===== config.mk =====
export PLATFORM = asap7
export DESIGN_NAME = uc_arbiter
export DESIGN_NICKNAME = d
export VERILOG_FILES = /design/src/rtl/uc_arbiter.sv
export SDC_FILE = /design/constraint.sdc
export NUM_CORES = 1
export LEC_CHECK = 0
export BUFFER_PORTS_ARGS = -buffer_cell BUFx2_ASAP7_75t_R
export CELL_PAD_IN_SITES_DETAIL_PLACEMENT = 0
export CELL_PAD_IN_SITES_GLOBAL_PLACEMENT = 2
export CORE_MARGIN = 2
export CORE_UTILIZATION = 26
export CORNER = WC
export DETAILED_ROUTE_END_ITERATION = 6
export PLACE_DENSITY_LB_ADDON = 0.1
export SYNTH_ARGS = -nofsm -noshare
export SYNTH_HDL_FRONTEND = slang
export SYNTH_SLANG_ARGS = --single-unit

===== constraint.sdc =====
# times in ps, capacitances in fF
create_clock -name clk -period 480 [get_ports clk]
set_input_delay 72 -clock clk [delete_from_list [all_inputs] [get_ports clk]]
set_output_delay 72 -clock clk [all_outputs]
set_load 1 [all_outputs]

===== src/rtl/uc_arbiter.sv =====
// uc_arbiter: sits between the process engines and the shared unit clause
// queue. Push side round-robins engine unit-literal requests into the queue,
// one per cycle. Pop side dequeues a literal and broadcasts it to every
// engine until all have acknowledged.
// Optional feature: define UCA_CONFLICT_DET_EN to flag a pushed literal that
// is the negation of the literal currently being broadcast. Once flagged, the
// arbiter stops granting and popping until reset.
module uc_arbiter #(
  parameter int NUM_ENG    = 4,
  parameter int DATA_LEN   = 512,
  parameter int QUEUE_SIZE = 4,
  localparam int LIT_W     = $clog2(DATA_LEN),
  localparam int PTR_W     = (NUM_ENG > 1) ? $clog2(NUM_ENG) : 1
) (
  input  logic                            clk,
  input  logic                            rst_n,
  input  logic [NUM_ENG-1:0]              eng_req_valid,
  input  logic [NUM_ENG-1:0][LIT_W-1:0]   eng_req_lit,
  output logic [NUM_ENG-1:0]              eng_req_ready,
  output logic                            q_push,
  output logic signed [LIT_W-1:0]         q_data,
  output logic                            q_pop,
  input  logic                            q_empty,
  input  logic                            q_full,
  input  logic signed [LIT_W-1:0]         q_qout,
  output logic                            bc_valid,
  output logic signed [LIT_W-1:0]         bc_lit,
  input  logic [NUM_ENG-1:0]              eng_ack,
  output logic                            idle,
  output logic                            conflict
);

  // The queue depth is owned by the attached ucq; it only has to be sane here.
  if (NUM_ENG < 2 || QUEUE_SIZE < 1) begin : g_param_check
    $error("uc_arbiter: NUM_ENG must be >= 2 and QUEUE_SIZE >= 1");
  end

  typedef enum logic [1:0] {
    S_IDLE  = 2'd0,
    S_POP   = 2'd1,
    S_BCAST = 2'd2
  } state_t;

  state_t                  state_q, state_d;
  logic [PTR_W-1:0]        rr_ptr_q, rr_ptr_d;
  logic [NUM_ENG-1:0]      ack_mask_q, ack_mask_d;
  logic                    bc_valid_q, bc_valid_d;
  logic signed [LIT_W-1:0] bc_lit_q, bc_lit_d;

  logic                    halt;        // conflict seen: freeze grants and pops
  logic [PTR_W-1:0]        cand_idx [NUM_ENG];
  logic                    grant_found;
  logic [PTR_W-1:0]        grant_idx;
  logic                    grant;
  logic                    pop_req;
  logic [NUM_ENG-1:0]      ack_all;

  // Candidate k in priority order is rr_ptr+1+k, wrapping at NUM_ENG.
  for (genvar gi = 0; gi < NUM_ENG; gi++) begin : g_cand
    assign cand_idx[gi] = PTR_W'((32'(rr_ptr_q) + 32'(gi) + 32'd1) % 32'(NUM_ENG));
  end

  // Pick the first requesting engine after the last one granted.
  always_comb begin
    grant_found = 1'b0;
    grant_idx   = '0;
    for (int k = 0; k < NUM_ENG; k++) begin
      if (!grant_found && eng_req_valid[cand_idx[k]]) begin
        grant_found = 1'b1;
        grant_idx   = cand_idx[k];
      end
    end
  end

  // A grant needs room in the queue; nothing is granted while in reset.
  assign grant         = grant_found && !q_full && !halt && rst_n;
  assign eng_req_ready = grant ? (NUM_ENG'(1) << grant_idx) : '0;
  assign q_push        = grant;
  assign q_data        = eng_req_lit[grant_idx];
  assign rr_ptr_d      = grant ? grant_idx : rr_ptr_q;

  // Pop/broadcast sequencing: IDLE -> POP (queue output settles) -> BCAST.
  always_comb begin
    state_d    = state_q;
    ack_mask_d = ack_mask_q;
    bc_valid_d = bc_valid_q;
    bc_lit_d   = bc_lit_q;
    pop_req    = 1'b0;
    ack_all    = ack_mask_q | eng_ack;
    unique case (state_q)
      S_IDLE: begin
        if (!q_empty && !halt) begin
          pop_req = 1'b1;
          state_d = S_POP;
        end
      end
      S_POP: begin
        bc_lit_d   = q_qout;
        bc_valid_d = 1'b1;
        ack_mask_d = '0;
        state_d    = S_BCAST;
      end
      S_BCAST: begin
        ack_mask_d = ack_all;
        if (&ack_all) begin
          bc_valid_d = 1'b0;
          state_d    = S_IDLE;
        end
      end
      default: state_d = S_IDLE;
    endcase
  end

  assign q_pop    = pop_req & rst_n;
  assign bc_valid = bc_valid_q;
  assign bc_lit   = bc_lit_q;
  assign idle     = (state_q == S_IDLE) && q_empty && !(|eng_req_valid);

  // State, round-robin pointer and broadcast registers.
  always_ff @(posedge clk) begin
    if (!rst_n) begin
      state_q    <= S_IDLE;
      rr_ptr_q   <= PTR_W'(NUM_ENG - 1);
      ack_mask_q <= '0;
      bc_valid_q <= 1'b0;
      bc_lit_q   <= '0;
    end else begin
      state_q    <= state_d;
      rr_ptr_q   <= rr_ptr_d;
      ack_mask_q <= ack_mask_d;
      bc_valid_q <= bc_valid_d;
      bc_lit_q   <= bc_lit_d;
    end
  end

`ifdef UCA_CONFLICT_DET_EN
  logic conflict_q, conflict_d;

  // Sticky flag: an accepted push that contradicts the live broadcast literal.
  always_comb begin
    conflict_d = conflict_q;
    if (grant && (state_q == S_BCAST) && bc_valid_q &&
        (eng_req_lit[grant_idx] == LIT_W'(-bc_lit_q))) begin
      conflict_d = 1'b1;
    end
  end

  // Conflict register, cleared only by reset.
  always_ff @(posedge clk) begin
    if (!rst_n) begin
      conflict_q <= 1'b0;
    end else begin
      conflict_q <= conflict_d;
    end
  end

  assign halt = conflict_q;
`else
  assign halt = 1'b0;
`endif

  assign conflict = halt;

endmodule


==> results of run 1 <==
==> final cells by class <==
type,count,area (um^2)
well taps,62,1.81
multi-input cells,107,11.4
inverters,22,1.01
clock buffers,4,0.335
repair buffers,92,6.93
flip-flops and latches,18,5.25
tie cells,1,0.0437
fillers,398,44.7
==> cell families (layout without fill, tap and decap cells) <==
| kind of cell | after synthesis | count (layout) | share of synthesized area, % |
|---|---|---|---|
| flip-flops | 18 | 18 | 27.3 |
| AO/OA/AOI/OAI | 67 | 67 | 39.7 |
| other | 1 | 1 | 0.228 |
| AND/OR/NAND/NOR | 40 | 40 | 19.2 |
| buffers and inverters | 42 | 118 | 13.5 |
==> power breakdown <==
part / switching [W] / internal (W)
Clock: 0.0000114 / 0.00000798
Sequential: 0.00000177 / 0.0000385
Combinational: 0.0000224 / 0.0000312
Total: 0.0000355 / 0.0000777
==> cell usage after synthesis, drive strengths merged <==
cell     n
TIELO    1
AO221    2
NOR2     7
OR3      1
OA22    10
DFFHQN  18
AND5     1
AOI22    4
NAND2    4
AND4     2
OA21     2
AOI221   1
AND3     6
NOR3     1
OA211   10
INV     22
BUF     20
AOI21    2
AO21    33
OA221    1
AOI211   2
AND2    18
==> metal layers <==
layer,vias up,share of wire [%],global-route usage (%)
M1,727,-,-
M2,845,43,10.1
M3,117,39,7.28
M4,38,11,2.45
M5,0,5.9,1.78
M6,0,0,0
M7,-,0,0
==> sequential cells by signal (all words and copies together), names as in the netlist <==
register / flops
bc_lit: 9
rr_ptr_q: 2
ack_mask_q: 4
state_q: 2
bc_valid: 1
==> timing repair <==
action / 4_1_cts / 5_1_grt
endpoints found under the setup margin: 13 / 13
resized for setup: 9 / 3
gates cloned: 1 / 0
setup buffers: 5 / 0
pin swaps: 1 / 0
==> stage by stage <==
stage / power (W) / cell area, um^2
2_1_floorplan: 0.0000788 / 19.2
3_3_place_gp: 0.0000934 / 25.7
3_5_place_dp: 0.0000930 / 25.7
4_1_cts: 0.000114 / 26.7
5_1_grt: 0.000119 / 26.7
6_report: 0.000113 / 26.7
==> worst max-delay path, delay by kind of cell (launching register included) <==
kind	cells	cell delay, ps
flip-flops	1	102
AO/OA/AOI/OAI	2	82
AND/OR/NAND/NOR	2	103
buffers and inverters	2	71
==> path summary, 6_finish.rpt <==
path	from	to	slack, ps
worst max-delay path	rr_ptr_q[1]	q_data[5]	-20
worst max register to register	rr_ptr_q[1]	rr_ptr_q[1]	124
worst min register to register	bc_valid	bc_valid	98
worst min-delay path	q_empty	state_q[0]	36
==> results.md, run 1 <==
* Hold slack at 35.7 ps
* Finished Core Util at 37.4%
* Pin count of the biggest net entering global routing at 22
* Drt pass-1 iters at 2
* Max Cap Viol at 0
* Clock slew at the register clock pins of the worst setup and hold paths at 52 ps
* Crit path kind: reg -> out
* Worst slack, placed at 34.1 ps
* Core area at 71.4 um^2
* Die area at 159 um^2
* Slowest cell on crit path: DFFHQNx1
* Final setup vio count at 11
* Failing checks: negative setup slack
* Total gr overflow at 0
* Post-Syn Area at 19.2 um^2
* M4 Wirelength at 67 um
* RSZ-0062 raised after global routing: true
* Final hold violations at 0
* Final WS setup at -19.9 ps
* DR WL/cell at 1.92 um
* Synth Register Bits at 18
* Hold Path Cell Cnt at 3
* Hold Crit Class: in -> reg
* Ratio of cells with drive above 1 in the final layout at 59.4%
* Via density at 5.64
* Fin Clk Skew at 5.79 ps
* Syn nets at 225
* Inserted Clock Buffers at 3
* Layout net count at 302
* Leading area contributor after synthesis: DFFHQNx1
* Cell Chain, Critical Path: BUFx3 > AND3x2 > OR3x2 > AO21x1 > OA22x2 > BUFx2
* Routed M2 length at 254 um
* GRT Total Usage at 4.38%
* Critical path launch point type: flop
* Leak pwr at 310 nW
* Final min period at 500 ps
* Num rows at 31
* R2R cell count at 6
* Slew HR at 48.6%
* Final period utilization at 104%
* Iter 0 DRT Violations at 50
* Sequential area share after synthesis at 27.3%
* Worst-Margin Slew at 164 ps
* GP Congestion at 0.521
* Clock sinks at 18
* Fin. max-slew vios at 0
* Setup crit end kind: primary output
* Die Ht at 12.6 um
* Cells after Synth at 168
* Peak supply drop at 0.829 mV
* Root Driver: BUFx2
* Syn avg cell area at 0.114 um^2
* CTS Buffer Depth at 2
* Routed via count at 1727
* Routed wl M3 at 231 um
* Synth warn at 1
* Critical Path RT at 408 ps
* Layout Cells excl Fill at 306
* Most frequent cells in the layout: BUFx2 (90), AO21x1 (32), INVx1 (19), AND2x2 (18), DFFHQNx1 (18)
* Crit path DAT at 428 ps
* DRC Markers at 0
* First-pass GRT wire length at 911 um
* Die Width at 12.6 um
* Fin Setup TNS at -179 ps
* FMAX at 2.00 GHz
* CP Max Fanout at 11
* Worst-Skew Late Latency at 68 ps
* ANT cells at 0
* Hold buffers post-CTS at 0
* Status: finished, violations left
* # IOs at 84
* Post-route ant nets at 0
* H-tree levels at 1
* CP max stage delay at 102 ps
* Cell variety after synth at 27
* Dpl cells at 296
* Number of global-route vias before repair at 1689
* PwrDens at 4250 nW/um^2
* Routed wire length at 589 um
* IO Port Bufs at 82
* Area Growth Syn to Fin at 39.2%
* Post-synth top area share at 27.3%
* CTS tree: built
* Synth area leaders: DFFHQNx1 (27%), AO21x1 (15%), AND2x2 (8.2%)
* Hpwl dp at 469 um
* Commonest non-fill, non-tap cell in the layout: BUFx2
* Initial Utilization at 26.9%
(Power assumes the default switching activity.)
==> run 2, diff against run 1 <==
--- a/config.mk
+++ b/config.mk
@@ -8,6 +8,7 @@
 export BUFFER_PORTS_ARGS = -buffer_cell BUFx2_ASAP7_75t_R
 export CELL_PAD_IN_SITES_DETAIL_PLACEMENT = 0
 export CELL_PAD_IN_SITES_GLOBAL_PLACEMENT = 2
+export CORE_ASPECT_RATIO = 0.5
 export CORE_MARGIN = 2
 export CORE_UTILIZATION = 26
 export CORNER = WC
==> run 2 against run 1 <==
Against the previous run: the flow still finishes with violations (negative setup slack); clock skew fell by 1.7 ps; register-to-register slack got worse by 6 ps; hold slack got worse by 1.6 ps; largest cell class unchanged; highest routed layer unchanged.
==> results.md, run 2 (same netlist as run 1, synthesis figures left out) <==
* Layout net count at 304 (was 302)
* IO Port Bufs at 82 (unchanged)
* Drt pass-1 iters at 2 (unchanged)
* GP Congestion at 0.530 (was 0.521)
* Total gr overflow at 0 (unchanged)
* Commonest non-fill, non-tap cell in the layout: BUFx2 (unchanged)
* Status: finished, violations left (unchanged)
* Peak supply drop at 1.59 mV (was 0.829 mV)
* Hold path startpoint: q_empty (unchanged)
* Routed wire length at 631 um (was 589 um)
* Die area at 163 um^2 (was 159 um^2)
* Post-route ant nets at 0 (unchanged)
* Core area at 68.6 um^2 (was 71.4 um^2)
* Die Ht at 10.1 um (was 12.6 um)
* Crit path kind: reg -> out (unchanged)
* CP Max Fanout at 12 (was 11)
* Most frequent cells in the layout: BUFx2 (74), AO21x1 (32), INVx1 (19), AND2x2 (18), DFFHQNx1 (18) (was BUFx2 (90), AO21x1 (32), INVx1 (19), AND2x2 (18), DFFHQNx1 (18))
* RR Startpoint: rr_ptr_q[0] (was rr_ptr_q[1])
* Pwr Total at 0.000120 W (was 0.000113 W)
* CTS tree: built (unchanged)
* Via density at 6.24 (was 5.64)
* DR WL/cell at 2.19 um (was 1.92 um)
* Hpwl dp at 488 um (was 469 um)
* Final min period at 505 ps (was 500 ps)
* Crit path DAT at 433 ps (was 428 ps)
* Worst setup startpoint: rr_ptr_q[0] (was rr_ptr_q[1])
* Setup crit end kind: primary output (unchanged)
* Area Growth Syn to Fin at 38.3% (was 39.2%)
* First-pass GRT wire length at 916 um (was 911 um)
* Clock slew at the register clock pins of the worst setup and hold paths at 31 ps (was 52 ps)
* Initial Utilization at 28.0% (was 26.9%)
* Inserted Clock Buffers at 3 (unchanged)
* Num rows at 21 (was 31)
* Hold slack at 34.1 ps (was 35.7 ps)
* DRC Markers at 0 (unchanged)
* Fin Setup TNS at -220 ps (was -179 ps)
* CTS Buffer Depth at 2 (unchanged)
* Final WS setup at -24.8 ps (was -19.9 ps)
* Critical Path RT at 408 ps (about the same)
* FMAX at 1.98 GHz (was 2.00 GHz)
* Critical path launch point type: flop (unchanged)
* GRT Total Usage at 4.41% (was 4.38%)
* RSZ-0062 raised after global routing: true (unchanged)
* Iter 0 DRT Violations at 41 (was 50)
* Clock sinks at 18 (unchanged)
* Max FFs per register at 9 (unchanged)
* Routed via count at 1798 (was 1727)
* Slew HR at 47.2% (was 48.6%)
* # IOs at 84 (unchanged)
* Leak pwr at 322 nW (was 310 nW)
* Worst-Skew Late Latency at 74 ps (was 68 ps)
* Final period utilization at 105% (was 104%)
* Hold Crit Class: in -> reg (unchanged)
* ANT cells at 0 (unchanged)
* Die Width at 16.2 um (was 12.6 um)
* H-tree levels at 1 (unchanged)
* PwrDens at 4520 nW/um^2 (was 4250 nW/um^2)
* Pin count of the biggest net entering global routing at 22 (unchanged)
* Fin Clk Skew at 4.09 ps (was 5.79 ps)
* Number of global-route vias before repair at 1709 (was 1689)
* Ratio of cells with drive above 1 in the final layout at 59.3% (was 59.4%)
* Final setup vio count at 11 (unchanged)
* Worst-Margin Slew at 169 ps (was 164 ps)
* Max Cap Viol at 0 (unchanged)
* Fin. max-slew vios at 0 (unchanged)
* Failing checks: negative setup slack (unchanged)
* Final hold violations at 0 (unchanged)
* Root Driver: BUFx4 (was BUFx2)
==> run 2: cell count changes in the layout (fill, tap and decap cells not counted) <==
cell    delta
BUFx2     -16
BUFx3     +15
BUFx4      +3
AND3x1     +1
AND3x2     -1
AO21x2     +1
BUFx5      -1
==> run 2: routing by layer <==
layer	wire length, um	up-vias	GRT usage (%)
M7	0	-	0
M2	274	902	10.1
M6	0	0	0
M5	48	0	2.21
M3	230	126	7.16
M1	-	733	-
M4	77	37	2.31
==> run 2: area by class of cell <==
cell class	count	area [um^2]
multi-input cells	108	11.4
fillers	377	42.0
inverters	22	1.01
tie cells	1	0.0437
flip-flops and latches	18	5.25
repair buffers	93	7.17
clock buffers	4	0.423
well taps	42	1.22
==> run 2: stage by stage <==
step           worst slack, ps  instance area, um^2  utilization, %  std cells
4_1_cts                  -28.7                 26.1            38.1        284
5_1_grt                  -41.6                 26.6            38.7        288
3_3_place_gp              15.3                 25.3            36.9        279
2_1_floorplan             95.7                 19.2               -        168
6_report                 -24.8                 26.6            38.7        288
3_5_place_dp              8.81                 25.3            36.9        279
==> run 2: repair_timing <==
item                       CTS  global route
hold buffers                 0             0
pin swaps                    2             1
setup buffers                1             2
setup endpoints to repair   13            13
cloned                       0             2
gates resized for setup     18             7
==> run 2: power by group <==
part           internal (W)   total, W  switching [W]  leakage (nW)
logic             0.0000332  0.0000568      0.0000234           266
registers         0.0000387  0.0000403     0.00000162          49.4
clock network     0.0000118  0.0000229      0.0000111          6.84
==> run 2: path summary, 6_finish.rpt <==
kind	to	slack [ps]	cells after the start
worst max-delay path	q_data[0]	-25	6
worst min-delay path	state_q[0]	34	3
worst max register to register	rr_ptr_q[1]	117	6
worst min register to register	bc_valid	97	1
==> run 2: critical path, cell delays in order (launching register included) <==
cell and delay [ps]:
DFFHQNx1 89, BUFx3 37, AOI211x1 34, OR3x2 87
AO21x1 43, OA22x2 40, BUFx3 28
==> run 3, diff against run 2 <==
==> constraint.sdc (replaced) <==
# times in ps, capacitances in fF
create_clock -name clk -period 480 [get_ports clk]
set_input_delay 24 -clock clk [delete_from_list [all_inputs] [get_ports clk]]
set_output_delay 24 -clock clk [all_outputs]
set_load 1 [all_outputs]
==> run 3 against run 2 <==
Against the previous run: critical path type unchanged; core utilization shrank 0.36 points; power shrank 3.8%; cell count grew 0.69%; combinational power shrank 8.3%; highest routed layer unchanged; critical path depth is the same; sequential cell count is the same; hold slack lost 27 ps; final area shrank 0.93%; largest cell class unchanged; the run now ends clean; clock skew grew 0.15 ps; global-route usage shrank 0.10 points; sequential power is essentially flat.
==> results.md, run 3 (same netlist as run 1, synthesis figures left out) <==
* Worst-Skew Late Latency at 73 ps (was 74 ps)
* Final min period at 462 ps (was 505 ps)
* CTS tree: built (unchanged)
* Core area at 68.6 um^2 (unchanged)
* Commonest non-fill, non-tap cell in the layout: BUFx2 (unchanged)
* Most frequent cells in the layout: BUFx2 (94), AO21x1 (33), INVx1 (19), AND2x2 (18), DFFHQNx1 (18) (was BUFx2 (74), AO21x1 (32), INVx1 (19), AND2x2 (18), DFFHQNx1 (18))
* FMAX at 2.16 GHz (was 1.98 GHz)
* Setup crit end kind: primary output (unchanged)
* Routed wire length at 609 um (was 631 um)
* Slowest cell on crit path: DFFHQNx1 (unchanged)
* Worst reg2reg path endpoint: state_q[1] (was rr_ptr_q[1])
* Iter 0 DRT Violations at 40 (was 41)
* Layout net count at 306 (was 304)
* Crit path DAT at 438 ps (was 433 ps)
* First-pass GRT wire length at 903 um (was 916 um)
* Die area at 163 um^2 (unchanged)
* Status: finished, final reports clean (was finished, violations left)
* Routed via count at 1824 (was 1798)
* Total gr overflow at 0 (unchanged)
* ANT cells at 0 (unchanged)
* Leak pwr at 308 nW (was 322 nW)
* Max Cap Viol at 0 (unchanged)
* Final WS setup at 17.9 ps (was -24.8 ps)
* Fin Setup TNS at 0 ps (was -220 ps)
* GRT Total Usage at 4.31% (was 4.41%)
* Ratio of cells with drive above 1 in the final layout at 59.3% (about the same)
* Flip-flop and latch area at 5.25 um^2 (unchanged)
* Pin count of the biggest net entering global routing at 22 (unchanged)
* RR Startpoint: state_q[1] (was rr_ptr_q[0])
* Final period utilization at 96.3% (was 105%)
* Worst slack, placed at 54.6 ps (was 8.81 ps)
* Finished Core Util at 38.4% (was 38.7%)
* Clock slew at the register clock pins of the worst setup and hold paths at 31 ps (about the same)
* Final hold violations at 0 (unchanged)
* Root Driver: BUFx4 (unchanged)
* Area of the multi-input gates at 11.4 um^2 (about the same)
* CTS Buffer Depth at 2 (unchanged)
* Area Growth Syn to Fin at 37.1% (was 38.3%)
* # IOs at 84 (unchanged)
* Hold path startpoint: rst_n (was q_empty)
* Worst setup startpoint: rr_ptr_q[1] (was rr_ptr_q[0])
* Max FFs per register at 9 (unchanged)
* Critical Path RT at 456 ps (was 408 ps)
* Hold Crit Class: in -> reg (unchanged)
* Filler cell count at 392 (was 377)
* H-tree levels at 1 (unchanged)
* Hpwl dp at 477 um (was 488 um)
* Die Width at 16.2 um (unchanged)
* DR WL/cell at 2.10 um (was 2.19 um)
* CP max stage delay at 101 ps (was 89 ps)
* Num rows at 21 (unchanged)
* IO Port Bufs at 82 (unchanged)
* Post-route ant nets at 0 (unchanged)
* FF-to-FF setup slack at 144 ps (was 117 ps)
* CP Max Fanout at 10 (was 12)
* Crit path kind: reg -> out (unchanged)
* PwrDens at 4390 nW/um^2 (was 4520 nW/um^2)
* Initial Utilization at 28.0% (unchanged)
* Die Ht at 10.1 um (unchanged)
* Cell Chain, Critical Path: INVx1 > AO221x1 > AO21x1 > AND2x2 > OA22x2 > BUFx2 (was BUFx3 > AOI211x1 > OR3x2 > AO21x1 > OA22x2 > BUFx3)
* Worst-Margin Slew at 171 ps (was 169 ps)
* DRC Markers at 0 (unchanged)
* RSZ-0062 raised after global routing: false (was true)
* Critical path launch point type: flop (unchanged)
* Fin. max-slew vios at 0 (unchanged)
* Via density at 6.29 (was 6.24)
* Fin Clk Skew at 4.24 ps (was 4.09 ps)
* CP Capture Point: q_data[0] (unchanged)
* Drt pass-1 iters at 2 (unchanged)
* Inserted Clock Buffers at 3 (unchanged)
* R2R cell count at 4 (was 6)
* Slew HR at 46.6% (was 47.2%)
* Number of global-route vias before repair at 1714 (was 1709)
* Final setup vio count at 0 (was 11)
* GP Congestion at 0.527 (was 0.530)
* Clock sinks at 18 (unchanged)
* Peak supply drop at 1.59 mV (about the same)
==> run 3: per-stage QoR <==
step                cells  power [W]  area [um^2]  hold slack [ps]
floorplan             168  0.0000788         19.2             40.1
global placement      274  0.0000926         25.0             68.4
detailed placement    274  0.0000927         25.0             68.3
CTS                   288   0.000116         26.1             7.19
global route          290   0.000120         26.3             9.94
finish                290   0.000116         26.3             7.50
==> run 3: how the worst min path moves through the flow <==
stage,to,slack [ps],depth (start not counted)
after floorplan,state_q[0],40,2
after global placement,state_q[0],68,3
after detailed placement,state_q[0],68,3
after CTS,state_q[0],7,2
after global routing,state_q[0],10,2
final,state_q[0],8,2
==> run 3: timing repair <==
| action | in CTS | in global routing |
|---|---|---|
| gates cloned | 0 | 1 |
| setup buffers | 0 | 1 |
| hold buffers | 10 | 0 |
| resized for setup | 1 | 2 |
| pin swaps | 0 | 1 |
| setup endpoints to repair | 9 | 9 |
| hold endpoints to repair | 10 | 0 |
==> run 3: worst max-delay path, delay by kind of cell (launching register included) <==
| family | cells | cell delay [ps] |
|---|---|---|
| AND/OR/NAND/NOR | 1 | 47 |
| flip-flops | 1 | 101 |
| AO/OA/AOI/OAI | 3 | 167 |
| buffers and inverters | 2 | 50 |
==> run 3: final cells by class <==
class / count / area share (%)
tie cells: 1 / 0.166
inverters: 22 / 3.82
repair buffers: 95 / 26.4
clock buffers: 4 / 1.61
well taps: 42 / 4.65
multi-input cells: 108 / 43.4
flip-flops and latches: 18 / 19.9
==> run 3: layer usage <==
metal / track usage [%] / vias to the layer above / routed length [um]
M1: - / 737 / -
M4: 1.86 / 41 / 67
M5: 2.06 / 0 / 46
M7: 0 / - / 0
M6: 0 / 0 / 0
M3: 7.00 / 122 / 215
M2: 10.3 / 924 / 278
==> run 3: power breakdown <==
part	switching, W	internal [W]	total (W)
registers	0.00000183	0.0000387	0.0000405
logic	0.0000223	0.0000295	0.0000521
clock network	0.0000111	0.0000118	0.0000229
total	0.0000352	0.0000800	0.000116
